--- config.mk ---
export PLATFORM = ihp-sg13g2
export DESIGN_NAME = tdc_result_serializer
export DESIGN_NICKNAME = d
export VERILOG_FILES = /design/src/rtl/tdc_result_serializer.sv
export SDC_FILE = /design/constraint.sdc
export NUM_CORES = 1
export LEC_CHECK = 0
export BUFFER_PORTS_ARGS = -buffer_cell sg13g2_buf_4
export CORE_MARGIN = 25
export CORE_UTILIZATION = 45
export CTS_CLUSTER_DIAMETER = 40
export CTS_CLUSTER_SIZE = 8
export DETAILED_ROUTE_END_ITERATION = 10
export SLEW_MARGIN = 40
export SYNTH_ARGS = -nofsm -noshare
export SYNTH_HDL_FRONTEND = slang
export SYNTH_SLANG_ARGS = --single-unit
export TNS_END_PERCENT = 5
--- constraint.sdc ---
create_clock -name clk -period 5.3 [get_ports clk]
set_input_delay 0.795 -clock clk [delete_from_list [all_inputs] [get_ports clk]]
set_output_delay 0.795 -clock clk [all_outputs]
set_load 0.01 [all_outputs]
--- src/rtl/tdc_result_serializer.sv ---
// Captures TDC time_count on each synchronised stop_in rising edge into a small FIFO
// and streams every stored word out as four bytes, LSB first, over valid/ready.
module tdc_result_serializer #(
   parameter int DEPTH = 4,
   parameter int PTR_W = 2
) (
   input  logic             clk,
   input  logic             rst,
   input  logic             stop_in,
   input  logic [31:0]      time_count,
   output logic [7:0]       out_data,
   output logic             out_valid,
   input  logic             out_ready,
   output logic             out_last,
   output logic [1:0]       out_idx,
   output logic [PTR_W:0]   fifo_level,
   output logic             overflow,
   input  logic             clr_ovf
);

   typedef enum logic [1:0] {
      IDLE = 2'd0,
      LOAD = 2'd1,
      SEND = 2'd2
   } state_t;

   localparam logic [PTR_W:0] PTR_ONE = {{PTR_W{1'b0}}, 1'b1};

   state_t         state, state_nxt;
   logic           s1, s2, s2_d;
   logic           cap, pop, full, empty, wr_en, drop;
   logic [PTR_W:0] wptr, rptr, level;
   logic [31:0]    mem [DEPTH];
   logic [31:0]    shreg;
   logic [1:0]     idx;

   always_ff @(posedge clk or posedge rst) begin
      if (rst) begin
         s1   <= 1'b0;
         s2   <= 1'b0;
         s2_d <= 1'b0;
      end else begin
         s1   <= stop_in;
         s2   <= s1;
         s2_d <= s2;
      end
   end

   assign cap   = s2 & ~s2_d;
   assign pop   = (state == LOAD);
   assign empty = (wptr == rptr);
   assign full  = (wptr[PTR_W] != rptr[PTR_W]) &&
                  (wptr[PTR_W-1:0] == rptr[PTR_W-1:0]);
   // A pop in the same cycle frees the slot, so a capture while full is still accepted.
   assign wr_en = cap & (~full | pop);
   assign drop  = cap & full & ~pop;

   // When full, the write and the LOAD read hit the same slot; the read sees the old word.
   always_ff @(posedge clk or posedge rst) begin
      if (rst) begin
         mem   <= '{default: '0};
         wptr  <= '0;
         rptr  <= '0;
         level <= '0;
      end else begin
         if (wr_en) begin
            mem[wptr[PTR_W-1:0]] <= time_count;
            wptr                 <= wptr + PTR_ONE;
         end
         if (pop) begin
            rptr <= rptr + PTR_ONE;
         end
         unique case ({wr_en, pop})
            2'b10:   level <= level + PTR_ONE;
            2'b01:   level <= level - PTR_ONE;
            default: level <= level;
         endcase
      end
   end

   always_ff @(posedge clk or posedge rst) begin
      if (rst) begin
         overflow <= 1'b0;
      end else if (drop) begin
         overflow <= 1'b1;
      end else if (clr_ovf) begin
         overflow <= 1'b0;
      end
   end

   always_comb begin
      state_nxt = state;
      unique case (state)
         IDLE:    if (!empty) state_nxt = LOAD;
         LOAD:    state_nxt = SEND;
         SEND:    if (out_ready && (idx == 2'd3)) state_nxt = IDLE;
         default: state_nxt = IDLE;
      endcase
   end

   always_ff @(posedge clk or posedge rst) begin
      if (rst) begin
         state     <= IDLE;
         out_valid <= 1'b0;
         shreg     <= '0;
         idx       <= '0;
      end else begin
         state     <= state_nxt;
         out_valid <= (state_nxt == SEND);
         if (state == LOAD) begin
            shreg <= mem[rptr[PTR_W-1:0]];
            idx   <= '0;
         end else if ((state == SEND) && out_ready) begin
            idx <= idx + 2'd1;
         end
      end
   end

   always_comb begin
      out_data = shreg[7:0];
      unique case (idx)
         2'd0: out_data = shreg[7:0];
         2'd1: out_data = shreg[15:8];
         2'd2: out_data = shreg[23:16];
         2'd3: out_data = shreg[31:24];
         default: out_data = shreg[7:0];
      endcase
   end

   assign out_last   = (idx == 2'd3);
   assign out_idx    = idx;
   assign fifo_level = level;

endmodule

After elaboration in Yosys (flattened, before gate mapping)
Index checks and enable logic that the tools add are counted.
{"block": "op_classes", "add_sub_neg": 5, "order_cmp": 3, "n_eq_ne": 11, "mux": 15, "n_bitwise": 10, "reduce_logical": 9}
{"operator": "$bwmux W128", "n": 1}
{"operator": "$mux W32", "n": 3}
{"operator": "$bmux W32 S2", "n": 1}
{"operator": "$demux W32 S2", "n": 1}
{"operator": "$pmux W8 S4", "n": 1}
{"operator": "$eq A2 B2 Y1 const B", "n": 5}
{"operator": "$add A3 B1 Y3 const B", "n": 3}
{"operator": "$mux W2", "n": 4}
{"operator": "$eq A2 B1 Y1 const B", "n": 3}
{"operator": "$ge A3 B3 Y1 const B", "n": 2}
{"operator": "$not A2 Y3", "n": 2}
{"operator": "$pmux W2 S3", "n": 1}
{"operator": "$pmux W3 S2", "n": 1}
{"operator": "$reduce_bool A2 Y1", "n": 3}
{"operator": "$and A1 B1 Y1", "n": 4}
{"operator": "$logic_and A1 B1 Y1", "n": 4}
{"operator": "$logic_not A2 Y1", "n": 2}
{"operator": "$eq A3 B3 Y1", "n": 1}
{"operator": "$lt A3 B1 Y1 const B", "n": 1}
{"operator": "$not A1 Y1", "n": 3}
{"operator": "$sub A3 B1 Y3 const B", "n": 1}
{"operator": "$add A2 B1 Y2 const B", "n": 1}
{"operator": "$eq A2 B2 Y1", "n": 1}
{"operator": "$mux W1", "n": 2}
{"operator": "2 further kinds", "n": 2}
{"block": "totals", "regBits": 178, "input_bits": 37, "output_inout_bits": 16}

Depth between registers and ports, before layout
Gate-level depths: netlist (run 1).
{"block": "depth", "word_depth": 7, "depth_mapped": 8, "depth_no_buf": 4}

Worst setup path after synthesis (run 1)
OpenSTA, ideal clock, no wires.
{"block": "synth_timing", "path_kind": "register -> output", "from": "register idx[1], in the netlist out_idx[1]", "to": "output out_data[0]", "t_arrival_ps": 910, "required_ps": 4505, "setup_slack_ps": 3595, "stages_incl_launch_ff": 4, "cell_sequence": "dfrbpq_1 buf_1 buf_1 mux4_1"}
{"block": "synth_via", "elab_chain_len": 2, "elab_cells_between_ends": 5, "classes_between": "3 x eq/ne; 1 x mux; 1 x reduce/logical"}
{"element": "from (decl)", "line": "35", "rtl": "logic [1:0] idx;"}
{"element": "from (signal assigned)", "line": "114", "rtl": "idx <= idx + 2'd1;"}
{"element": "$eq A2 B2 Y1 (tied with other cells)", "line": "121", "rtl": "unique case (idx)"}
{"element": "$pmux W8 S4 *", "line": "121"}
{"element": "to (decl)", "line": "11", "rtl": "output logic [7:0] out_data,"}
Every way passes the cells marked *; elsewhere a longest branch is shown, timed or not.

Worst setup path in the final report (run 1)
{"block": "layout_timing", "from": "register idx[1], in the netlist out_idx[1]", "to": "output out_data[4]"}
The elaborated chain is that of the path after synthesis.

==> results of run 1 <==
[how the worst max path moves through the flow]
stage	startpoint	end	depth (start not counted)
after floorplan	rst	fifo_level[0]	1
after global placement	rst	mem[59]	7
after detailed placement	rst	mem[59]	7
after CTS	out_idx[1]	out_data[4]	3
after global routing	rptr[1]	mem[77]	7
final	out_idx[1]	out_data[4]	3
[layout make-up]
| type | count | area share, % |
|---|---|---|
| clock buffer | 49 | 9.110 |
| clock inverter | 15 | 0.4945 |
| inverter | 4 | 0.1319 |
| multi-input combinational | 255 | 30.49 |
| sequential | 177 | 52.52 |
| timing repair buffer | 113 | 7.253 |
[per-stage QoR]
step                utilization (%)  total power, W  setup WS, ns  instance area, um^2
global placement              48.46        0.004363         3.002                14930
CTS                           53.61        0.005744         2.995                16510
detailed placement            48.46        0.004398         2.925                14930
global route                  53.61        0.005931         2.873                16510
finish                        53.61        0.005691         3.040                16510
floorplan                         -        0.004045         1.290                14230
[critical path: cells and delay by family, from the launching register on]
family | cells | cell delay (ns)
flip-flops | 1 | 0.25
multiplexers | 1 | 0.36
buffers and inverters | 2 | 0.48
[logic make-up (layout without fill, tap and decap cells)]
family | count (synthesis) | in the layout | synth area share [%]
compound gates | 10 | 10 | 0.6502
buf+inv | 39 | 181 | 3.660
mux | 200 | 200 | 31.12
flops | 177 | 177 | 60.95
simple gates | 33 | 33 | 2.398
xor+xnor | 12 | 12 | 1.224
[power groups by stage]
| stage | clock [W] | sequential (W) | combinational, W |
|---|---|---|---|
| finish | 0.00133 | 0.00297 | 0.00139 |
| global route | 0.00140 | 0.00303 | 0.00150 |
| CTS | 0.00134 | 0.00298 | 0.00141 |
| detailed placement | 0 | 0.00300 | 0.00140 |
| global placement | 0 | 0.00297 | 0.00139 |
| floorplan | 0 | 0.00291 | 0.00114 |
[cells in the mapped netlist, types with 2 or more instances]
master,number
sg13g2_and2_1,2
sg13g2_buf_8,7
sg13g2_nand4_1,3
sg13g2_nand2_1,4
sg13g2_xnor2_1,9
sg13g2_or4_1,3
sg13g2_buf_2,3
sg13g2_nor3_1,2
sg13g2_dfrbpq_1,177
sg13g2_buf_4,12
sg13g2_nor4_2,2
sg13g2_nor2_1,3
sg13g2_mux2_1,160
sg13g2_a21oi_1,4
sg13g2_o21ai_1,5
sg13g2_buf_1,12
sg13g2_nor2b_1,3
sg13g2_mux4_1,40
sg13g2_nand3_1,4
sg13g2_nand2b_1,4
sg13g2_inv_1,4
sg13g2_xor2_1,3
[state kept, by name, summed over array words and instances (netlist names)]
register and count:
fifo_level 3, mem 128, out_idx 2, out_valid 1
overflow 1, rptr 3, s1 1, s2 1
s2_d 1, shreg 32, state 1, wptr 3
[layer usage]
metal	vias up	GRT usage [%]
Metal1	2199	-
Metal2	2019	15.19
Metal3	11	9.931
Metal4	0	0.08475
Metal5	-	0
==> impl_summary.log, run 1 <==
[metrics] core area: 30800 um^2
[metrics] overflow left after global routing: 0
[metrics] startpoint class of the critical path: flip-flop
[metrics] Hold Path End: s2
[metrics] reported net switching power: 0.001175 W
[metrics] endpoint of the most critical register-to-register path: mem[76]
[metrics] most common library cell in the layout ignoring fill and taps: sg13g2_dfrbpq_1
[metrics] power density relative to cell area: 344.7 nW/um^2
[metrics] Metal3 wire len: 10500 um
[metrics] most used flip-flop cell after synthesis: sg13g2_dfrbpq_1
[metrics] # rows: 46
[metrics] number of pins exceeding their max-slew limit in the final report: 0
[metrics] sequential group share of total power: 52.3%
[metrics] maximum level of the CTS H-tree: 5
[metrics] Mean Syn Cell Area: 30.21 um^2
[metrics] Worst Max-Slew Pin Slew: 0.6120 ns
[metrics] number of DRC violations after detailed-routing iteration 0: 167
[metrics] top fanout value on the critical path: 8
[metrics] Final Instance Count excl. Fillers: 613
[metrics] highest-delay cell along the critical path: sg13g2_buf_1
[metrics] share of layout cells above drive strength 1: 16.97%
[metrics] Hold Crit Start: s1
[metrics] number of inserted diodes: 0
[metrics] Placer Congestion: 0.4893
[metrics] HPWL Detailed: 17050 um
[metrics] Max-Slew Margin vs Limit: 75.59%
[metrics] effective utilization at floorplan: 46.19%
[metrics] buffer depth of the longest clock path: 3
[metrics] total of warnings raised by yosys: 1
[metrics] Metal2 wire length: 12750 um
[metrics] relative contribution of combinational cells to total power: 24.4%
[metrics] number of setup buffers added after CTS: 0
[metrics] final setup violation count: 0
[metrics] cell count after placement: 549
[metrics] DRT Wirelength: 23340 um
[metrics] violated checks: max-fanout violations
[metrics] clock group share of total power: 23.4%
[metrics] number of global-route vias before repair: 4825
[metrics] number of distinct standard cells referenced by the synthesized netlist: 27
[metrics] unrepaired setup endpoints after global routing: no
[metrics] synthesized net count: 508
[metrics] Die ar.: 51900 um^2
[metrics] VDD IR-drop max: 2.151 mV
[metrics] Metal4 WL: 88 um
[metrics] total of cells resized after clock tree synthesis: 0
[metrics] drc violations: 0
[metrics] path class of the lowest-slack min-delay path: flip-flop to flip-flop
[metrics] area share of the largest cell type after synthesis: 60.95%
[metrics] average routed wire per standard cell: 38.08 um
[metrics] global router's overall resource usage: 6.164%
[metrics] reg2reg setup slack: 3.06 ns
[metrics] area leader, netlist: sg13g2_dfrbpq_1
[metrics] main area contributors after synthesis: sg13g2_dfrbpq_1, sg13g2_mux2_1, sg13g2_mux4_1, sg13g2_buf_4, sg13g2_buf_8
[metrics] total of flip-flops plus latches after synthesis: 177
[metrics] wire length of the first global-routing pass: 35940 um
[metrics] instance count of the mapped netlist: 471
[metrics] Max Clock Skew: 0.005731 ns
[metrics] reported leakage power: 1035 nW
[metrics] first-pass iteration count of the detailed router: 4
[metrics] fraction of the yosys area taken by sequential cells: 60.95%
[metrics] result of the run: finished with violations
[metrics] Clock Latency Late Sink: 0.37 ns
[metrics] Final Hold Vio Count: 0
[metrics] ordered list of cells on the worst path: buf_1 -> mux4_1 -> buf_4
[metrics] number of vias per cell: 6.899
[metrics] class of the most critical setup path: flip-flop to primary output
[metrics] clock transition at the registers of the reported paths: 0.03 ns
[metrics] Max Clock Freq: 442.4 MHz
[metrics] n_taps: 0
[metrics] routed vias: 4229
[metrics] number of nets with antenna violations after routing: 0
[metrics] Hold Crit Depth: 0
[metrics] clock tree from TritonCTS: done
[metrics] crit path capture type: primary output
[metrics] Die Ht: 227.8 um
[metrics] hold-fix buffer count after cts: 0
[metrics] IO buf count: 52
[metrics] # fillers: 1538
[metrics] Hold Slack: 0.1935 ns
[metrics] Final Cycle Share: 42.65%
[metrics] growth of design area from synthesis to finish: 16.06%
[metrics] switching part of the total power: 20.65%
[metrics] Die Span X: 227.8 um
[metrics] required time reported for the critical path endpoint: 4.51 ns
[metrics] layout net count: 637
[metrics] antenna violations before repair: 0
[metrics] longest individual stage delay on the worst path: 0.38 ns
[metrics] total internal power: 0.004515 W
[metrics] TritonCTS buffer count: 49
[metrics] Reg2Reg Launch Point: wptr[0]
[metrics] Root Driver: sg13g2_buf_8
[metrics] CTS sink cnt: 177
[metrics] critical path data arrival time: 1.47 ns
[metrics] I/O Pins: 53
[metrics] FF-to-FF path depth: 7
[metrics] highest metal layer used by the detailed router: Metal4
[metrics] number of max-capacitance violations reported: 0
[metrics] min cycle time layout: 2.260 ns
[metrics] Reg area: 8671 um^2
[metrics] pins over their fanout limit: 1
[metrics] post-synth design cell area: 14230 um^2
[metrics] most used cells in the layout excluding fill and tap cells: sg13g2_dfrbpq_1, sg13g2_mux2_1, sg13g2_buf_1, sg13g2_buf_4, sg13g2_mux4_1
[metrics] footprint of the multi-input gates: 5035 um^2
[metrics] pin count of the biggest net entering global routing: 17
[metrics] final setup TNS: 0 ns
Power figures use the tool's default switching activity.
==> run 2, diff against run 1 <==
==> constraint.sdc (replaced) <==
create_clock -name clk -period 2.3 [get_ports clk]
set_input_delay 0.345 -clock clk [delete_from_list [all_inputs] [get_ports clk]]
set_output_delay 0.345 -clock clk [all_outputs]
set_load 0.01 [all_outputs]
==> impl_summary.log, run 2 (synthesis gave the netlist of run 1 again) <==
[metrics] overflow left after global routing: 0 (unchanged)
[metrics] n_taps: 0 (unchanged)
[metrics] most common library cell in the layout ignoring fill and taps: sg13g2_dfrbpq_1
[metrics] reported leakage power: 1029 nW (-0.56%)
[metrics] Metal2 wire length: 12540 um (-1.7%)
[metrics] Die Ht: 227.8 um (unchanged)
[metrics] number of flip-flops in the largest register: 128 (unchanged)
[metrics] drc violations: 0 (unchanged)
[metrics] number of pins exceeding their max-slew limit in the final report: 0 (unchanged)
[metrics] setup slack after layout: 0.4692 ns (-2.570 ns)
[metrics] top fanout value on the critical path: 8 (unchanged)
[metrics] number of nets with antenna violations after routing: 0 (unchanged)
[metrics] hold-fix buffer count after cts: 0 (unchanged)
[metrics] fraction of the core area covered by cells at the end of the flow: 53.94% (+0.32 points)
[metrics] VDD IR-drop max: 5.902 mV (+170%)
[metrics] final setup TNS: 0 ns (unchanged)
[metrics] startpoint class of the critical path: flip-flop
[metrics] power density relative to cell area: 788.5 nW/um^2 (+130%)
[metrics] # fillers: 1541 (+0.20%)
[metrics] average routed wire per standard cell: 37.86 um (-0.55%)
[metrics] clock tree from TritonCTS: done
[metrics] pin count of the biggest net entering global routing: 17 (unchanged)
[metrics] pins over their fanout limit: 1 (unchanged)
[metrics] violated checks: max-fanout violations
[metrics] Setup WS pre-CTS: 0.5273 ns (-2.398 ns)
[metrics] Clock Latency Late Sink: 0.38 ns (about the same)
[metrics] Die ar.: 51900 um^2 (unchanged)
[metrics] switching part of the total power: 20.47% (-0.18 points)
[metrics] number of inserted diodes: 0 (unchanged)
[metrics] Metal4 WL: 142 um (+61%)
[metrics] total of cells resized after clock tree synthesis: 0 (unchanged)
[metrics] required time reported for the critical path endpoint: 1.96 ns (-2.55 ns)
[metrics] Root Driver: sg13g2_buf_8
[metrics] HPWL Detailed: 17540 um (+2.8%)
[metrics] most used cells in the layout excluding fill and tap cells: sg13g2_dfrbpq_1, sg13g2_mux2_1, sg13g2_buf_1, sg13g2_buf_4, sg13g2_mux4_1
[metrics] Die Span X: 227.8 um (unchanged)
[metrics] Max-Slew Margin vs Limit: 82.11% (+6.5 points)
[metrics] number of DRC violations after detailed-routing iteration 0: 179 (+7.2%)
[metrics] antenna violations before repair: 0 (unchanged)
[metrics] Metal3 wire len: 10870 um (+3.5%)
[metrics] Worst Max-Slew Pin Slew: 0.4485 ns (-0.1636 ns)
[metrics] reported net switching power: 0.002681 W (+130%)
[metrics] share of layout cells above drive strength 1: 18.81% (+1.8 points)
[metrics] Max Clock Freq: 546.2 MHz
[metrics] DRT Wirelength: 23550 um (+0.91%)
[metrics] routed vias: 4251 (+0.52%)
[metrics] number of global-route vias before repair: 4934 (+2.3%)
[metrics] Final Cycle Share: 79.60%
[metrics] Hold Slack: 0.06166 ns (-0.1319 ns)
[metrics] startpoint of the worst setup timing path: out_idx[1]
[metrics] final setup violation count: 0 (unchanged)
[metrics] min cycle time layout: 1.831 ns
[metrics] sequential group share of total power: 52.7% (+0.4 points)
[metrics] TritonCTS buffer count: 49 (unchanged)
[metrics] clock group share of total power: 23.4% (about the same)
[metrics] buffer depth of the longest clock path: 3 (unchanged)
[metrics] crit path capture type: primary output
[metrics] wire length of the first global-routing pass: 36430 um (+1.4%)
[metrics] Placer Congestion: 0.4891 (about the same)
[metrics] IO buf count: 52 (unchanged)
[metrics] Final Hold Vio Count: 0 (unchanged)
[metrics] highest metal layer used by the detailed router: Metal4
[metrics] top register by number of flip-flops: mem
[metrics] biggest regs: mem x128, shreg x32
[metrics] number of setup buffers added after CTS: 0 (unchanged)
[metrics] core area: 30800 um^2 (unchanged)
[metrics] maximum level of the CTS H-tree: 5 (unchanged)
[metrics] clock transition at the registers of the reported paths: 0.03 ns (about the same)
[metrics] critical path data arrival time: 1.49 ns (+0.02 ns)
[metrics] number of max-capacitance violations reported: 0 (unchanged)
[metrics] total power: 0.01310 W (+130%)
[metrics] number of vias per cell: 6.834 (-0.93%)
[metrics] relative contribution of combinational cells to total power: 23.9% (-0.5 points)
[metrics] I/O Pins: 53 (unchanged)
[metrics] # rows: 46 (unchanged)
[metrics] Reg2Reg Launch Point: rptr[0]
[metrics] Hold Crit Start: stop_in
[metrics] layout net count: 646 (+1.4%)
[metrics] effective utilization at floorplan: 46.19% (unchanged)
[metrics] result of the run: finished with violations
[metrics] unrepaired setup endpoints after global routing: no
[metrics] Max Clock Skew: 0.01085 ns (+0.005117 ns)
[metrics] global router's overall resource usage: 6.222% (+0.058 points)
[metrics] first-pass iteration count of the detailed router: 4 (unchanged)
[metrics] growth of design area from synthesis to finish: 16.76%
[metrics] total internal power: 0.01041 W (+130%)
[metrics] class of the most critical setup path: flip-flop to primary output
[metrics] CTS sink cnt: 177 (unchanged)
[metrics] path class of the lowest-slack min-delay path: input pin to flip-flop
[run 2: cell types whose count changed in the layout (fill, tap and decap cells not counted)]
cell | previous run | this run
sg13g2_buf_4 | 52 | 54
sg13g2_buf_1 | 61 | 58
sg13g2_inv_2 | 0 | 1
sg13g2_buf_2 | 0 | 10
sg13g2_inv_1 | 19 | 18
[run 2: stage by stage]
stage               instances  instance area (um^2)
floorplan                 471                 14230
global placement          558                 15030
detailed placement        558                 15030
CTS                       622                 16610
global route              622                 16610
finish                    622                 16610
[run 2: layer usage]
layer,global-route usage (%),vias up
Metal1,-,2212
Metal2,15.03,2017
Metal3,10.34,22
Metal4,0,0
Metal5,0,-
[run 2: final timing paths]
| check | slack [ns] | cells past startpoint | end |
|---|---|---|---|
| max | 0.47 | 3 | out_data[1] |
| min | 0.06 | 1 | s1 |
| max reg2reg | 0.55 | 5 | shreg[10] |
| min reg2reg | 0.19 | 0 | s2 |
| max in group asynchronous | 1.35 | 5 | mem[112] |
| min in group asynchronous | 0.40 | 3 | mem[12] |
[run 2: cell type report]
cell class	instances	area (um^2)	area share, %
clock buffer	49	1504	9.055
clock inverter	15	81.65	0.4915
inverter	4	23.59	0.1420
multi-input combinational	255	5035	30.31
sequential	177	8671	52.20
timing repair buffer	122	1295	7.799
[run 2: power groups by stage]
stage | Sequential, W | Combinational, W | Clock, W
2_1_floorplan | 0.00667 | 0.00262 | 0
3_3_place_gp | 0.00692 | 0.00311 | 0
3_5_place_dp | 0.00695 | 0.00315 | 0
4_1_cts | 0.00692 | 0.00318 | 0.00310
5_1_grt | 0.00703 | 0.00337 | 0.00323
6_report | 0.00690 | 0.00313 | 0.00307
[run 2: worst max-delay path, stage by stage, from the launching register on]
cell and delay [ns]:
sg13g2_dfrbpq_1 0.25, sg13g2_buf_1 0.39, sg13g2_mux4_1 0.36, sg13g2_buf_4 0.10
==> run 3, diff against run 2 <==
==> constraint.sdc (replaced) <==
create_clock -name clk -period 1.83 [get_ports clk]
set_input_delay 0.2745 -clock clk [delete_from_list [all_inputs] [get_ports clk]]
set_output_delay 0.2745 -clock clk [all_outputs]
set_load 0.01 [all_outputs]
==> impl_summary.log, run 3 (synthesis gave the netlist of run 1 again) <==
[metrics] sequential group share of total power: 52.3% (-0.4 points)
[metrics] number of vias per cell: 6.868 (+0.49%)
[metrics] violated checks: max-fanout violations
[metrics] pin count of the biggest net entering global routing: 17 (unchanged)
[metrics] effective utilization at floorplan: 46.19% (unchanged)
[metrics] wire length of the first global-routing pass: 37170 um (+2.0%)
[metrics] top register by number of flip-flops: mem
[metrics] Die ar.: 51900 um^2 (unchanged)
[metrics] TritonCTS buffer count: 49 (unchanged)
[metrics] clock group share of total power: 23.4% (about the same)
[metrics] number of setup buffers added after CTS: 0 (unchanged)
[metrics] first-pass iteration count of the detailed router: 4 (unchanged)
[metrics] top fanout value on the critical path: 8 (unchanged)
[metrics] number of global-route vias before repair: 5055 (+2.5%)
[metrics] total internal power: 0.01310 W (+26%)
[metrics] VDD IR-drop max: 10.41 mV (+76%)
[metrics] Max Clock Skew: 0.01419 ns (+0.003338 ns)
[metrics] Max Clock Freq: 627.0 MHz
[metrics] Clock Latency Late Sink: 0.38 ns (about the same)
[metrics] number of nets with antenna violations after routing: 0 (unchanged)
[metrics] antenna violations before repair: 0 (unchanged)
[metrics] required time reported for the critical path endpoint: 2.08 ns (+0.12 ns)
[metrics] clock transition at the registers of the reported paths: 0.03 ns (about the same)
[metrics] critical path data arrival time: 1.84 ns (+0.35 ns)
[metrics] reported net switching power: 0.003422 W (+28%)
[metrics] I/O Pins: 53 (unchanged)
[metrics] Die Ht: 227.8 um (unchanged)
[metrics] drc violations: 0 (unchanged)
[metrics] Placer Congestion: 0.4865 (-0.53%)
[metrics] number of max-capacitance violations reported: 0 (unchanged)
[metrics] final setup violation count: 0 (unchanged)
[metrics] layout net count: 651 (+0.77%)
[metrics] most used cells in the layout excluding fill and tap cells: sg13g2_dfrbpq_1, sg13g2_mux2_1, sg13g2_buf_1, sg13g2_buf_4, sg13g2_mux4_1
[metrics] IO buf count: 52 (unchanged)
[metrics] number of pins exceeding their max-slew limit in the final report: 0 (unchanged)
[metrics] reported leakage power: 1031 nW (+0.11%)
[metrics] CTS sink cnt: 177 (unchanged)
[metrics] setup slack after layout: 0.2350 ns (-0.2342 ns)
[metrics] Die Span X: 227.8 um (unchanged)
[metrics] Root Driver: sg13g2_buf_8
[metrics] most common library cell in the layout ignoring fill and taps: sg13g2_dfrbpq_1
[metrics] Reg area: 8671 um^2 (unchanged)
[metrics] result of the run: finished with violations
[metrics] number of flip-flops in the largest register: 128 (unchanged)
[metrics] class of the most critical setup path: flip-flop to flip-flop
[metrics] biggest regs: mem x128, shreg x32
[metrics] maximum level of the CTS H-tree: 5 (unchanged)
[metrics] HPWL Detailed: 17550 um (about the same)
[metrics] clock tree from TritonCTS: done
[metrics] share of layout cells above drive strength 1: 18.98% (+0.17 points)
[metrics] global router's overall resource usage: 6.364% (+0.14 points)
[metrics] Final Cycle Share: 87.16%
[metrics] number of DRC violations after detailed-routing iteration 0: 125 (-30%)
[metrics] Worst Max-Slew Pin Slew: 0.4620 ns (+0.01353 ns)
[metrics] growth of design area from synthesis to finish: 17.13%
[metrics] startpoint class of the critical path: flip-flop
[metrics] average routed wire per standard cell: 38.22 um (+0.93%)
[metrics] relative contribution of combinational cells to total power: 24.3% (+0.4 points)
[metrics] buffer depth of the longest clock path: 3 (unchanged)
[metrics] power density relative to cell area: 991.4 nW/um^2 (+26%)
[metrics] # rows: 46 (unchanged)
[metrics] Max-Slew Margin vs Limit: 81.57% (-0.54 points)
[metrics] switching part of the total power: 20.72% (+0.24 points)
[metrics] overflow left after global routing: 0 (unchanged)
[metrics] pins over their fanout limit: 1 (unchanged)
[metrics] unrepaired setup endpoints after global routing: no
[metrics] min cycle time layout: 1.595 ns
[metrics] Setup WS pre-CTS: 0.2205 ns (-0.3068 ns)
[metrics] path class of the lowest-slack min-delay path: input pin to flip-flop
[metrics] routed vias: 4306 (+1.3%)
[metrics] n_taps: 0 (unchanged)
[metrics] final setup TNS: 0 ns (unchanged)
[metrics] Final Hold Vio Count: 0 (unchanged)
[metrics] footprint of the multi-input gates: 5035 um^2 (unchanged)
[metrics] crit path capture type: flip-flop
[metrics] DRT Wirelength: 23960 um (+1.7%)
[metrics] number of inserted diodes: 0 (unchanged)
[metrics] # fillers: 1526 (-0.97%)
[metrics] core area: 30800 um^2 (unchanged)
==> run 3: changes by cell type in the layout (fill, tap and decap cells not counted), sizes merged <==
cell / change
dlygate4sd3: +1
buf: +4
==> run 3: through the flow <==
step | power (W) | area (um^2) | hold slack, ns | utilization (%) | instances
floorplan | 0.01166 | 14230 | 0.1836 | - | 471
global route | 0.01721 | 16660 | 0.03719 | 54.11 | 627
global placement | 0.01265 | 15060 | 0.1881 | 48.90 | 562
CTS | 0.01663 | 16660 | 0.07953 | 54.11 | 627
finish | 0.01652 | 16660 | 0.09948 | 54.11 | 627
detailed placement | 0.01273 | 15060 | 0.1860 | 48.90 | 562
==> run 3: worst paths after layout <==
path	from	endpoint	slack, ns	cells after the start
worst max-delay path	rptr[0]	mem[38]	0.24	5
max in group asynchronous	rst	mem[115]	1.06	5
worst min-delay path	time_count[21]	mem[21]	0.1	2
worst min register to register	s1	s2	0.19	0
min in group asynchronous	rst	mem[100]	0.14	2
worst max register to register	rptr[0]	mem[38]	0.24	5
==> run 3: area by class of cell <==
type | instances | share of cell area [%]
clock buffers | 49 | 9.027
clock inverters | 15 | 0.4900
inverters | 4 | 0.1633
multi-input cells | 255 | 30.22
flip-flops and latches | 177 | 52.04
repair buffers | 127 | 8.068
==> run 3: repair_timing <==
| item | 4_1_cts | 5_1_grt |
|---|---|---|
| hold buffers | 1 | 0 |
| hold endpoints to repair | 1 | 0 |
| gates resized for setup | 0 | 0 |
| endpoints found under the setup margin | 0 | 0 |
==> run 3: metal layers <==
metal | global-route usage [%] | wire (um)
Metal2 | 15.30 | 12730
Metal3 | 10.63 | 11100
Metal4 | 0 | 133
Metal5 | 0 | 0
==> run 3: power by group through the flow <==
stage	clock network [W]	registers, W	logic (W)
floorplan	0	0.00836	0.00330
finish	0.00386	0.00865	0.00401
global placement	0	0.00865	0.00401
global route	0.00408	0.00881	0.00432
CTS	0.00389	0.00867	0.00407
detailed placement	0	0.00871	0.00403
==> run 3: critical path, cell delays in order, from the launching register on <==
cell and delay, ns:
sg13g2_dfrbpq_1 0.27, sg13g2_xor2_1 0.16, sg13g2_nor4_2 0.25, sg13g2_or4_1 0.32
sg13g2_buf_1 0.26, sg13g2_mux2_1 0.21
